[src/rtl/seq_sm_mul.sv]
// ---------------------------------------------------------------------------
// seq_sm_mul -- sequential sign-magnitude multiplier (shift-and-add).
//
// Operands are sign-magnitude: bit WIDTH-1 is the sign, bits WIDTH-2..0 the
// magnitude (M = WIDTH-1 bits). The product is sign-magnitude on RW = 2*M+1
// bits. One magnitude bit of the multiplier is consumed per RUN cycle, so an
// operation takes M RUN cycles plus one DONE cycle. A zero magnitude on
// either operand skips RUN and goes straight to DONE.
//
// Parameters
//   WIDTH        total operand width, 2..16
//   NORM_ZERO    1: zero products get a positive sign; 0: keep XOR sign
//
// Ports
//   clk           rising-edge clock
//   rst           synchronous active-high reset
//   start         request, only looked at while IDLE
//   SAB           sign-magnitude multiplicand
//   SCD           sign-magnitude multiplier
//   result        registered sign-magnitude product
//   zeroFlag      registered: product magnitude is zero (sign ignored)
//   negativeFlag  registered: copy of result sign bit
//   busy          high whenever the FSM is not IDLE
//   done          one-cycle pulse while the FSM is in DONE
// ---------------------------------------------------------------------------
module seq_sm_mul #(
    parameter int WIDTH     = 3,
    parameter int NORM_ZERO = 0
) (
    input  logic               clk,
    input  logic               rst,
    input  logic               start,
    input  logic [WIDTH-1:0]   SAB,
    input  logic [WIDTH-1:0]   SCD,
    output logic [2*WIDTH-2:0] result,
    output logic               zeroFlag,
    output logic               negativeFlag,
    output logic               busy,
    output logic               done
);

    localparam int M  = WIDTH - 1;        // magnitude width
    localparam int RW = 2 * M + 1;        // result width
    localparam int CW = $clog2(M + 1);    // counter must hold the value M

    typedef enum logic [1:0] {
        IDLE = 2'd0,
        RUN  = 2'd1,
        DONE = 2'd2
    } state_e;

    state_e          state_q;
    logic [2*M-1:0]  mcand_q;     // multiplicand magnitude, shifted left each step
    logic [M-1:0]    mplr_q;      // multiplier magnitude, shifted right each step
    logic [2*M-1:0]  acc_q;       // partial-product accumulator
    logic [CW-1:0]   cnt_q;       // remaining RUN steps
    logic            sign_q;      // captured product sign (XOR of operand signs)
    logic [RW-1:0]   result_q;
    logic            zero_q;
    logic            neg_q;
    logic            busy_q;
    logic            done_q;

    logic [2*M-1:0]  acc_d;
    logic            final_sign;
    logic            start_sign;
    logic            start_zero;
    logic            zero_sign;

    // Next accumulator value and the sign the result will carry when it is
    // written. In the last RUN step acc_d is already the full product.
    // NOTE: every signal driven from always_comb gets a value on every path
    // (here a default first); a path that leaves one unassigned infers a latch.
    always_comb begin
        acc_d = acc_q;
        if (mplr_q[0]) begin
            acc_d = acc_q + mcand_q;
        end
        final_sign = sign_q;
        if ((NORM_ZERO != 0) && (acc_d == '0)) begin
            final_sign = 1'b0;
        end
    end

    assign start_sign = SAB[M] ^ SCD[M];
    assign start_zero = (SAB[M-1:0] == '0) || (SCD[M-1:0] == '0);
    // Zero shortcut: the magnitude is known to be zero, so only the sign
    // policy decides between +0 and -0.
    assign zero_sign  = (NORM_ZERO != 0) ? 1'b0 : start_sign;

    // Single FSM process; all outputs are registered alongside the state.
    // NOTE: sequential state is updated with non-blocking assignments only, so
    // every register samples values from before the clock edge.
    always_ff @(posedge clk) begin
        if (rst) begin
            state_q  <= IDLE;
            mcand_q  <= '0;
            mplr_q   <= '0;
            acc_q    <= '0;
            cnt_q    <= '0;
            sign_q   <= 1'b0;
            result_q <= '0;
            zero_q   <= 1'b1;
            neg_q    <= 1'b0;
            busy_q   <= 1'b0;
            done_q   <= 1'b0;
        end else begin
            done_q <= 1'b0;
            case (state_q)
                IDLE: begin
                    if (start) begin
                        sign_q  <= start_sign;
                        mcand_q <= {{M{1'b0}}, SAB[M-1:0]};
                        mplr_q  <= SCD[M-1:0];
                        acc_q   <= '0;
                        cnt_q   <= CW'(M);
                        busy_q  <= 1'b1;
                        if (start_zero) begin
                            result_q <= {zero_sign, {(RW-1){1'b0}}};
                            zero_q   <= 1'b1;
                            neg_q    <= zero_sign;
                            done_q   <= 1'b1;
                            state_q  <= DONE;
                        end else begin
                            state_q  <= RUN;
                        end
                    end
                end

                RUN: begin
                    acc_q   <= acc_d;
                    mcand_q <= mcand_q << 1;
                    mplr_q  <= mplr_q >> 1;
                    cnt_q   <= cnt_q - CW'(1);
                    // Last step: acc_d holds the complete product, publish it
                    // together with both flags as DONE is entered.
                    if (cnt_q == CW'(1)) begin
                        result_q <= {final_sign, acc_d};
                        zero_q   <= (acc_d == '0);
                        neg_q    <= final_sign;
                        done_q   <= 1'b1;
                        state_q  <= DONE;
                    end
                end

                DONE: begin
                    busy_q  <= 1'b0;
                    state_q <= IDLE;
                end

                default: begin
                    busy_q  <= 1'b0;
                    state_q <= IDLE;
                end
            endcase
        end
    end

    assign result       = result_q;
    assign zeroFlag     = zero_q;
    assign negativeFlag = neg_q;
    assign busy         = busy_q;
    assign done         = done_q;

endmodule
[config.mk]
export PLATFORM = ihp-sg13g2
export DESIGN_NAME = seq_sm_mul
export DESIGN_NICKNAME = d
export VERILOG_FILES = /design/src/rtl/seq_sm_mul.sv
export SDC_FILE = /design/constraint.sdc
export NUM_CORES = 1
export LEC_CHECK = 0
export ABC_AREA = 1
export BUFFER_PORTS_ARGS = -buffer_cell sg13g2_buf_2
export CAP_MARGIN = 20
export CORE_MARGIN = 20
export CORE_UTILIZATION = 45
export DETAILED_ROUTE_END_ITERATION = 10
export GPL_TIMING_DRIVEN = 1
export PLACE_DENSITY = 0.67
export REMOVE_ABC_BUFFERS = 1
export SYNTH_ARGS = -nofsm -noshare
export SYNTH_HDL_FRONTEND = slang
export SYNTH_SLANG_ARGS = --single-unit
[constraint.sdc]
create_clock -name clk -period 1.17 [get_ports clk]
set_clock_uncertainty 0.1 [all_clocks]
set_input_delay 0.117 -clock clk [delete_from_list [all_inputs] [get_ports clk]]
set_output_delay 0.117 -clock clk [all_outputs]
set_load 0.03 [all_outputs]
Yosys cells after proc, flatten, opt, wreduce, memory -nomap -nowiden

Index checks and enable logic that the tools add are counted.
W data, S select, Z words.

Add/subtract/negate cells: 2
Eq/ne operators: 5
Mux-type cells: 31
Bitwise gates (word level): 2
Reductions and logical operators: 11

Operators with widths:

| kind                  | count |
|---|---|
| $pmux W4 S2           | 2 |
| $mux W5               | 3 |
| $mux W4               | 3 |
| $pmux W2 S2           | 3 |
| $mux W1               | 10 |
| $mux W2               | 5 |
| $pmux W5 S2           | 1 |
| $pmux W1 S2           | 4 |
| $reduce_and A2 Y1     | 4 |
| $logic_not A2 Y1      | 3 |
| $ne A2 B2 Y1 const B  | 3 |
| $add A4 B4 Y4         | 1 |
| $eq A2 B1 Y1 const B  | 2 |
| $logic_not A4 Y1      | 1 |
| $reduce_and A4 Y1     | 1 |
| $reduce_bool A2 Y1    | 1 |
| $sub A2 B1 Y2 const B | 1 |
| $logic_or A1 B1 Y1    | 1 |
| $not A1 Y1            | 1 |
| $xor A1 B1 Y1         | 1 |

Bits in registers: 24
Input port bits: 9
Output and inout port bits: 9
Logic and storage cells: 62

Depth between registers and ports, before layout

Gate-level depths: netlist of run 1.

Word-level depth: 5
Depth in mapped cells: 10
Mapped depth without buffers: 10

Worst setup path after synthesis of run 1

No wires, ideal clock.

Kind: reg2reg
Start point: register mcand_q[0]
End point: register zero_q (netlist: zeroFlag)
Setup time: 0.120 ns
Arrival time: 0.846 ns
Data required time: 0.950 ns
Slack: 0.104 ns
Cell stages (with the launch flop): 10
Buffers on the path: 0
Period minus slack after synthesis: 1.066 ns
Cells stage by stage: dfrbpq_1 nand2_2 o21ai_1 nand2_1 nand3_1 nand2_1 o21ai_1 nand2_2 nand2b_1 nand2_1

Cells in the longest elaborated chain, start to end: 5

RTL lines:

| what                   | line | source |
|---|---|---|
| start, declared        | 53   | `logic [2*M-1:0] mcand_q;` |
| start signal, assigned | 113  | `mcand_q <= {{M{1'b0}}, SAB[M-1:0]};` |
| start signal, assigned | 132  | `mcand_q <= mcand_q << 1;` |
| $add A4 B4 Y4          | 77   | `acc_d = acc_q + mcand_q;` |
| $mux W4                | 76   | `if (mplr_q[0]) begin` |
| $logic_not A4 Y1       | 139  | `zero_q <= (acc_d == '0);` |
| $mux W1                | 137  | `if (cnt_q == CW'(1)) begin` |
| $pmux W1 S2            | 109  | `case (state_q)` |
| end signal, assigned   | 139  |  |
| end, declared          | 59   | `logic zero_q;` |

Every way passes these cells. The select of a mux whose other input is x is not followed.
A chain may end at the register's enable or synchronous reset.

Final worst setup path of run 1

Start point: register acc_q[0]
End point: register zero_q (netlist: zeroFlag)

Cells in the longest elaborated chain, start to end: 5

RTL lines:

| what                   | line | source |
|---|---|---|
| start, declared        | 55   | `logic [2*M-1:0] acc_q;` |
| start signal, assigned | 99   | `acc_q <= '0;` |
| start signal, assigned | 115  | `acc_q <= '0;` |
| start signal, assigned | 131  | `acc_q <= acc_d;` |
| $add A4 B4 Y4          | 77   |  |
| $mux W4 (*)            | 76   |  |
| $logic_not A4 Y1 (*)   | 139  |  |
| $mux W1 (*)            | 137  |  |
| $pmux W1 S2 (*)        | 109  |  |

Mark *: on every way between the ends. The rest lies on a longest branch, timed or not. The select of a mux whose other input is x is not followed.

==> impl_results.md, run 1 <==
* Util after Layout at 59.9%
* Switching portion of total power at 19.5%
* Overall Global Routing Usage at 4.41%
* Max-fanout violation count at 0
* Die height at 108 um
* Core Region at 4350 um2
* Max clock buf depth at 2
* DRC at 0
* Metal3 wire length at 1.61 mm
* Hold WC Path Type: primary input to flip-flop
* Register area share after synthesis at 54.0%
* Die Wd at 108 um
* Hold slack at 0.0206 ns
* CP required at 1.16 ns
* First-pass GRT wire length at 5.80 mm
* Actual slew at the worst max-slew pin at 0.182 ns
* Max_cap viols at 0
* Drt wl/cell at 18.3 um
* Via count at 991
* R2R Setup Slk at 0.03 ns
* Main area contributors after synthesis: dfrbpq_1 54%, a21oi_1 8.7%, o21ai_1 5.7%
* Well tap count at 0
* Crit start category: flip-flop
* Routed Antenna Nets at 0
* Post-synthesis simple-gate area fraction at 18.5%
* Final worst path period share at 97.7%
* Crit path max fanout at 4
* Peak supply drop at 2880 uV
* Area Overhead vs Synth at 24.8%
* Post-route minimum period at 1.14 ns
* Sequential power share at 71.6%
* Ant diodes at 0
* Internal Dissipation at 0.00129 W
* Status: finished clean
* CTS tree: done
* Post-synthesis mux area share at 0%
* Lkg Pwr at 123 nW
* Setup violations, final at 0
* Final cell count without fillers at 193
* GPL Wtd Cong at 0.523
* Num ports at 18
* Initial antenna violation count at 0
* Clock power frac at 15.5%
* Cell Pwr Density at 617 nW/um2
* Synth warn at 1
* Die ar. at 11700 um2
* Placed cell count at 180
* Gate power share at 12.9%
* Area leader, netlist: dfrbpq_1
* GR Overflow Total at 0
* Arr. time, crit path at 1.13 ns
* CTS root buf: buf_2
* CTS Buf Count at 5
* Post-synth top area share at 54.0%
* RSZ-0062 raised after global routing: yes
* Final hold vios at 0
* Final nets at 203
* Total routed wirelength at 3.53 mm
* Skew-Pair Late Insertion Delay at 0.20 ns
* FP Rows at 17
* Crit Path Class: flip-flop to flip-flop
* Synth Register Bits at 23
* Complex-gate fraction of the synthesized area at 18.8%
* Detailed Routing Iterations Pass 1 at 4
* I/O Buffers at 17
* Max Fclk at 875 MHz
* Final Max Slew Viols at 0
* Instance count of the mapped netlist at 132
* Fraction of layout cells with a size suffix above 1 at 19.7%
* Initial DRC count at 51
* H-Tree Depth at 2
* Netlist Area Pre-Place at 2090 um2
* Final HPWL DP at 2.76 mm
* Metal4 wire length at 47 um
* Largest family of logic cells by synthesized area: compound AO/OA/AOI/OAI gates
* CP endpoint kind: flip-flop
* Min-Delay Path Depth at 3
* Finished Cell Area at 2600 um2
* Final WS setup at 0.0270 ns
* Slew headroom at 92.7%
* Number of global-route vias before repair at 1042
* Pre-CTS setup slack at 0.0376 ns
* Starting Density at 48.0%
* Syn_area_per_cell at 15.8 um2
* Metal2 wire length at 1.86 mm
* # clock sinks at 23
* Average vias per placed instance at 5.13
* Sw Pwr at 0.000314 W
* Placed inst area at 2470 um2
* Clk slew on worst S/H paths at 0.07 ns
* Cell variety after synth at 23
* Cell count of the worst reg-to-reg path at 9
* Xor-xnor portion of the synthesized cell area at 2.78%
* Largest net degree at the start of global routing at 9
==> registers in the layout (all words and copies together), names as in the netlist <==
signal and count:
mplr_q 2, done 1, busy 1, state_q 2, result 5, mcand_q 4
final_sign 1, acc_q 4, zeroFlag 1, cnt_q 2
==> what timing repair did <==
| action | CTS | global route |
|---|---|---|
| pin swaps | 1 | 5 |
| endpoints found under the setup margin | 2 | 7 |
| endpoints found under the hold margin | 2 | 1 |
| setup buffers | 0 | 5 |
| hold buffers | 1 | 1 |
| resized for setup | 0 | 7 |
==> final timing paths <==
check / to / start
worst max-delay path: zeroFlag$_SDFFE_PP1P_ / acc_q[0]$_SDFFE_PP0P_
worst min-delay path: mcand_q[0]$_SDFFE_PP0P_ / SAB[0]
worst max register to register: zeroFlag$_SDFFE_PP1P_ / acc_q[0]$_SDFFE_PP0P_
worst min register to register: busy$_SDFFE_PP0P_ / busy$_SDFFE_PP0P_
==> metal layers <==
metal   track usage (%)  part of all wire (%)
Metal2             10.7                    53
Metal3             7.35                    46
Metal4                0                   1.3
Metal5                0                     0
==> layout make-up <==
class | count | area [um2]
flip-flops and latches | 23 | 1140
multi-input cells | 90 | 842
repair buffers | 37 | 321
fillers | 226 | 1750
clock buffers | 5 | 45.4
tie cells | 23 | 167
clock inverters | 1 | 5.44
inverters | 14 | 87.1
==> critical path, stage by stage (launching register included) <==
cell      delay [ns]
dfrbpq_2        0.22
nand2_2         0.06
o21ai_1         0.12
nand2_1         0.09
a21oi_1         0.11
nor3_1          0.06
nor2b_1         0.08
nand2_2         0.08
nand2b_1        0.06
nand2_1         0.05
==> through the flow <==
stage          power (W)  setup TNS (ns)
5_1_grt          0.00168          -0.253
4_1_cts          0.00161               0
6_report         0.00161               0
2_1_floorplan    0.00129         -0.0109
3_5_place_dp     0.00137               0
3_3_place_gp     0.00136               0
==> kinds of logic after synthesis <==
logic type	after synthesis
other	1
and+or+nand+nor	45
buffers and inverters	18
DFF	23
AOI/OAI and AO/OA	41
xor gates and xnor gates	4
==> placed cells by master, fill, tap and decap left out, drive strengths merged <==
master and instances:
buf 40, o21ai 13, nand2 15, nand3 4
tiehi 23, nor3 3, nand3b 2, nor2b 2
dfrbpq 23, nor2 15, a21oi 20, a21o 3
xor2 2, xnor2 2, inv 15, and2 1
nand2b 3, a22oi 5, dlygate4sd3 2
==> synth_stat cells <==
cell	count
buf_1	4
xnor2_1	2
nand2b_1	3
nand3b_1	2
inv_4	2
a21oi_1	20
nand2_1	12
nor2b_1	1
nor3_2	1
nor2_1	14
xor2_1	2
nand2_2	3
a22oi_1	5
o21ai_1	13
nor2_2	1
a21o_1	3
nor3_1	2
tiehi	1
dfrbpq_1	23
and2_1	1
nand3_1	4
nor2b_2	1
inv_1	12
==> power by group through the flow <==
| stage | clock network, W | logic, W | registers (W) |
|---|---|---|---|
| floorplan | 0 | 0.0000995 | 0.00119 |
| global placement | 0 | 0.000198 | 0.00117 |
| detailed placement | 0 | 0.000200 | 0.00117 |
| CTS | 0.000262 | 0.000203 | 0.00115 |
| global route | 0.000292 | 0.000232 | 0.00115 |
| finish | 0.000249 | 0.000208 | 0.00115 |
Power figures use the tool's default switching activity.
==> run 2: changes to the inputs <==
==> constraint.sdc (replaced) <==
create_clock -name clk -period 1.3 [get_ports clk]
set_clock_uncertainty 0.1 [all_clocks]
set_input_delay 0.13 -clock clk [delete_from_list [all_inputs] [get_ports clk]]
set_output_delay 0.13 -clock clk [all_outputs]
set_load 0.03 [all_outputs]
==> run 2 against run 1 <==
Compared with the run above:
- non-clock buffer count shrank 11
- fmax shrank 0.68%
- cell count shrank 5.7%
- sequential power shrank 9.6%
- critical endpoint unchanged
- largest cell class unchanged
- highest routed layer unchanged
==> impl_results.md, run 2 (synthesized netlist as in run 1, its figures left out) <==
* Status: finished clean
* Setup TNS Final at 0 ns
* Well tap count at 0
* R2R Setup Slk at 0.15 ns
* Initial DRC count at 41
* RSZ-0062 raised after global routing: no
* Metal2 wire length at 1.76 mm
* GR Overflow Total at 0
* Sequential cell area at 1130 um2
* Post-CTS Setup Repair Bufs at 0
* # fillers at 260
* Commonest non-fill, non-tap cells in the layout: 23 x tiehi, 23 x buf_2, 20 x a21oi_1, 20 x dfrbpq_1, 14 x nor2_1
* CTS root buf: buf_2
* Hold WC Path Type: primary input to flip-flop
* Max_cap viols at 0
* I/O Buffers at 17
* Die ar. at 11700 um2
* CTS tree: done
* Largest net degree at the start of global routing at 9
* Actual slew at the worst max-slew pin at 0.183 ns
* Initial antenna violation count at 0
* Via count at 934
* CP endpoint kind: flip-flop
* H-Tree Depth at 2
* Final cell count without fillers at 182
* Metal3 wire length at 1.58 mm
* Max reg flops at 5
* DRC at 0
* # clock sinks at 23
* Metal4 wire length at 56 um
* Final hold vios at 0
* Post-route minimum period at 1.15 ns
* Core Region at 4350 um2
* Arr. time, crit path at 1.15 ns
* Max clock buf depth at 2
* Multi-input combinational cell area at 836 um2
* Top routing layer in use: Metal4
* Fraction of layout cells with a size suffix above 1 at 18.7%
* CP required at 1.30 ns
* Crit Path Class: flip-flop to flip-flop
* Peak supply drop at 5420 uV
* GPL Wtd Cong at 0.524
* Max Fclk at 869 MHz
* Die Wd at 108 um
* CTS Buf Count at 5
* Routed Antenna Nets at 0
* Crit path max fanout at 4
* Crit start category: flip-flop
* Placed cell count at 175
* Number of global-route vias before repair at 998
* Ant diodes at 0
* Drt wl/cell at 18.6 um
* Detailed Routing Iterations Pass 1 at 4
* Average vias per placed instance at 5.13
* Final HPWL DP at 2.63 mm
* Final worst path period share at 88.5%
* FP Rows at 17
* Setup violations, final at 0
* Lkg Pwr at 122 nW
* Clk slew on worst S/H paths at 0.07 ns
* Total routed wirelength at 3.39 mm
* Num ports at 18
* First-pass GRT wire length at 5.88 mm
* Skew-Pair Late Insertion Delay at 0.20 ns
* Cell Pwr Density at 575 nW/um2
* Die height at 108 um
* Starting Density at 48.0%
* Max-fanout violation count at 0
* Final Max Slew Viols at 0
* Slew headroom at 92.7%
* Overall Global Routing Usage at 4.48%
* Final nets at 192
* Area Overhead vs Synth at 20.0%
[run 2: stage by stage]
stage / instance area [um2] / setup slack [ns] / total power, W / hold WS (ns) / util [%]
floorplan: 2220 / 0.119 / 0.00116 / 0.0827 / -
global placement: 2430 / 0.169 / 0.00122 / 0.196 / 55.9
detailed placement: 2430 / 0.132 / 0.00123 / 0.196 / 55.9
CTS: 2500 / 0.104 / 0.00145 / 0.0177 / 57.4
global route: 2500 / 0.00438 / 0.00150 / 0.0375 / 57.6
finish: 2500 / 0.149 / 0.00144 / 0.0310 / 57.6
[run 2: layout make-up]
cell class              instances  share of cell area [%]
multi-input cells              90                    33.4
repair buffers                 26                    9.20
clock buffers                   5                    1.81
inverters                      14                    3.48
flip-flops and latches         23                    45.2
tie cells                      23                    6.67
clock inverters                 1                   0.217
[run 2: critical path, stage by stage (launching register included)]
cell      delay (ns)
dfrbpq_1        0.22
nor2_1          0.06
o21ai_1         0.13
nand2_1         0.09
a21oi_1         0.11
nor3_1          0.06
nor2b_1         0.08
nand2_2         0.08
nand2b_1        0.05
nand2_1         0.05
[run 2: report_power, final]
group	total (W)	switching [W]	internal, W
clock network	0.000231	0.000151	0.0000794
registers	0.00104	0.0000254	0.00101
logic	0.000175	0.000109	0.0000659
total	0.00144	0.000285	0.00116
[run 2: repair_timing]
| action | CTS | global route |
|---|---|---|
| endpoints found under the setup margin | 0 | 3 |
| hold buffers | 1 | 0 |
| endpoints found under the hold margin | 4 | 0 |
| gates resized for setup | 0 | 3 |
[run 2: worst paths after layout]
check / to / cells after the start / start
worst max-delay path: zeroFlag$_SDFFE_PP1P_ / 9 / acc_q[1]$_SDFFE_PP0P_
worst min-delay path: mplr_q[1]$_SDFFE_PP0P_ / 3 / SCD[1]
worst max register to register: zeroFlag$_SDFFE_PP1P_ / 9 / acc_q[1]$_SDFFE_PP0P_
worst min register to register: acc_q[3]$_SDFFE_PP0P_ / 2 / acc_q[3]$_SDFFE_PP0P_
[run 2: routing by layer]
layer   track usage, %  vias to the layer above
Metal1               -                      533
Metal2            10.8                      391
Metal3            7.50                       10
Metal4               0                        0
Metal5               0                        -
==> run 3: changes to the inputs <==
--- a/config.mk
+++ b/config.mk
@@ -13,7 +13,6 @@
 export DETAILED_ROUTE_END_ITERATION = 10
 export GPL_TIMING_DRIVEN = 1
 export PLACE_DENSITY = 0.67
-export REMOVE_ABC_BUFFERS = 1
 export SYNTH_ARGS = -nofsm -noshare
 export SYNTH_HDL_FRONTEND = slang
 export SYNTH_SLANG_ARGS = --single-unit
==> run 3 against run 2 <==
Compared with the run above:
- count of clock-buffer cells in the layout unchanged
- power down 0.22%
- sequential power about the same
- critical path depth unchanged
- combinational power about the same
- wire length up 3.3%
- design area up 0.14%
- global-route usage down 0.10 points
==> impl_results.md, run 3 (synthesized netlist as in run 1, its figures left out) <==
* Starting Density at 48.0%
* Max Fclk at 829 MHz
* Most numerous cell on the critical path: nand2_1
* Largest net degree at the start of global routing at 9
* Actual slew at the worst max-slew pin at 0.175 ns
* Via count at 984
* Number of global-route vias before repair at 977
* Final Max Slew Viols at 0
* Num ports at 18
* Hold WC Path Type: primary input to flip-flop
* GR Overflow Total at 0
* First-pass GRT wire length at 5.63 mm
* Fraction of layout cells with a size suffix above 1 at 17.5%
* Worst r2r src: mcand_q[0]$_SDFFE_PP0P_
* Crit Reg-Reg Endpoint: zeroFlag$_SDFFE_PP1P_
* Well tap count at 0
* # fillers at 246
* Drt wl/cell at 19.2 um
* Crit Path Class: flip-flop to flip-flop
* Final worst path period share at 92.8%
* RSZ-0062 raised after global routing: no
* Max reg flops at 5
* Skew-Pair Late Insertion Delay at 0.20 ns
* I/O Buffers at 17
* Total chip power at 0.00144 W
* Overall Global Routing Usage at 4.37%
* Metal3 wire length at 1.46 mm
* Lkg Pwr at 124 nW
* CP endpoint kind: flip-flop
* Max clock buf depth at 2
* Crit path from: mcand_q[0]$_SDFFE_PP0P_
* Setup violations, final at 0
* CP Cell Sequence: nand2_2, o21ai_1, nand2_1, nand3_1, nand2_1, o21ai_1, nand2_2, nand2b_1, nand2_1
* Post-cts resize count at 0
* Die ar. at 11700 um2
* Util after Layout at 57.7%
* Slowest cell on the critical path: dfrbpq_1
* Worst stage delay on the critical path at 0.24 ns
* Most common cell after layout, fill and taps aside: buf_2
* CTS tree: done
* CTS Buf Count at 5
* Ant diodes at 0
* Area Overhead vs Synth at 20.2%
* Max-fanout violation count at 0
* Post-route minimum period at 1.21 ns
* # clock sinks at 23
* Pre-CTS setup slack at 0.133 ns
* Peak supply drop at 4460 uV
* Final nets at 193
* Setup TNS Final at 0 ns
* Metal2 wire length at 1.99 mm
* Status: finished clean
* Crit start category: flip-flop
* Metal4 wire length at 64 um
* Die Wd at 108 um
* CP required at 1.28 ns
* Crit. path cell count at 9
* Cell count of the worst reg-to-reg path at 9
* GPL Wtd Cong at 0.486
* Worst Path Buf+Inv at 0
* Clk slew on worst S/H paths at 0.07 ns
* Final WS setup at 0.0935 ns
* Final hold vios at 0
* H-Tree Depth at 2
* Initial antenna violation count at 0
* Crit path max-delay family: simple AND/OR/NAND/NOR gates
* Commonest non-fill, non-tap cells in the layout: 24 x buf_2, 23 x dfrbpq_1, 23 x tiehi
* Routed Antenna Nets at 0
* DRC at 0
* Worst setup endpoint: zeroFlag$_SDFFE_PP1P_
* Arr. time, crit path at 1.19 ns
* Post-CTS Setup Repair Bufs at 0
* FP Rows at 17
* Cell Pwr Density at 573 nW/um2
* Average vias per placed instance at 5.38
* Initial DRC count at 70
* Final HPWL DP at 2.81 mm
* Detailed Routing Iterations Pass 1 at 4
* Crit path max fanout at 5
* Total routed wirelength at 3.51 mm
* CTS root buf: buf_2
* Core Region at 4350 um2
* R2R Setup Slk at 0.09 ns
* Die height at 108 um
* Max_cap viols at 0
* Slew headroom at 93.0%
-- run 3: cell count changes in the layout (fill, tap and decap cells not counted) --
cell,delta
dfrbpq_2,-3
buf_2,+1
dfrbpq_1,+3
-- run 3: worst register-to-register path, stage delays in order (launching register included) --
cell,delay (ns)
dfrbpq_1,0.24
nand2_2,0.09
o21ai_1,0.15
nand2_1,0.10
nand3_1,0.05
nand2_1,0.07
o21ai_1,0.12
nand2_2,0.08
nand2b_1,0.05
nand2_1,0.04
-- run 3: report_power, final --
part,internal [W],switching (W),total (W)
clock,0.0000794,0.000145,0.000225
combinational,0.0000672,0.000111,0.000178
sequential,0.00101,0.0000262,0.00103
-- run 3: timing repair --
| item | in CTS | in global routing |
|---|---|---|
| hold endpoints to repair | 1 | 0 |
| hold buffers | 1 | 0 |
| endpoints found under the setup margin | 0 | 0 |
-- run 3: worst min path at each step --
stage	start	end	slack, ns	depth (start not counted)
2_1_floorplan	SAB[0]	mcand_q[0]$_SDFFE_PP0P_	0.17	2
3_3_place_gp	rst	result[0]$_SDFFE_PP0P_	0.18	2
3_5_place_dp	rst	result[0]$_SDFFE_PP0P_	0.18	2
4_1_cts	SCD[1]	mplr_q[1]$_SDFFE_PP0P_	0.04	3
5_1_grt	SCD[1]	mplr_q[1]$_SDFFE_PP0P_	0.05	3
6_report	SCD[1]	mplr_q[1]$_SDFFE_PP0P_	0.05	3
-- run 3: cell type report --
class,count,area (um2),area share (%)
Sequential cell,23,1130,44.9
Clock inverter,1,5.44,0.217
Multi-Input combinational cell,90,836,33.4
Timing Repair Buffer,27,240,9.55
Clock buffer,5,45.4,1.81
Inverter,14,87.1,3.47
Tie cell,23,167,6.66
-- run 3: per-layer routing --
layer / global-route usage [%] / part of all wire, %
Metal2: 11.5 / 57
Metal3: 6.63 / 42
Metal4: 0 / 1.8
Metal5: 0 / 0
-- run 3: stage by stage --
| stage | std cells | area [um2] | hold slack [ns] |
|---|---|---|---|
| 3_5_place_dp | 176 | 2440 | 0.182 |
| 4_1_cts | 183 | 2510 | 0.0425 |
| 6_report | 183 | 2510 | 0.0514 |
| 5_1_grt | 183 | 2510 | 0.0550 |
| 2_1_floorplan | 154 | 2250 | 0.166 |
| 3_3_place_gp | 176 | 2440 | 0.176 |
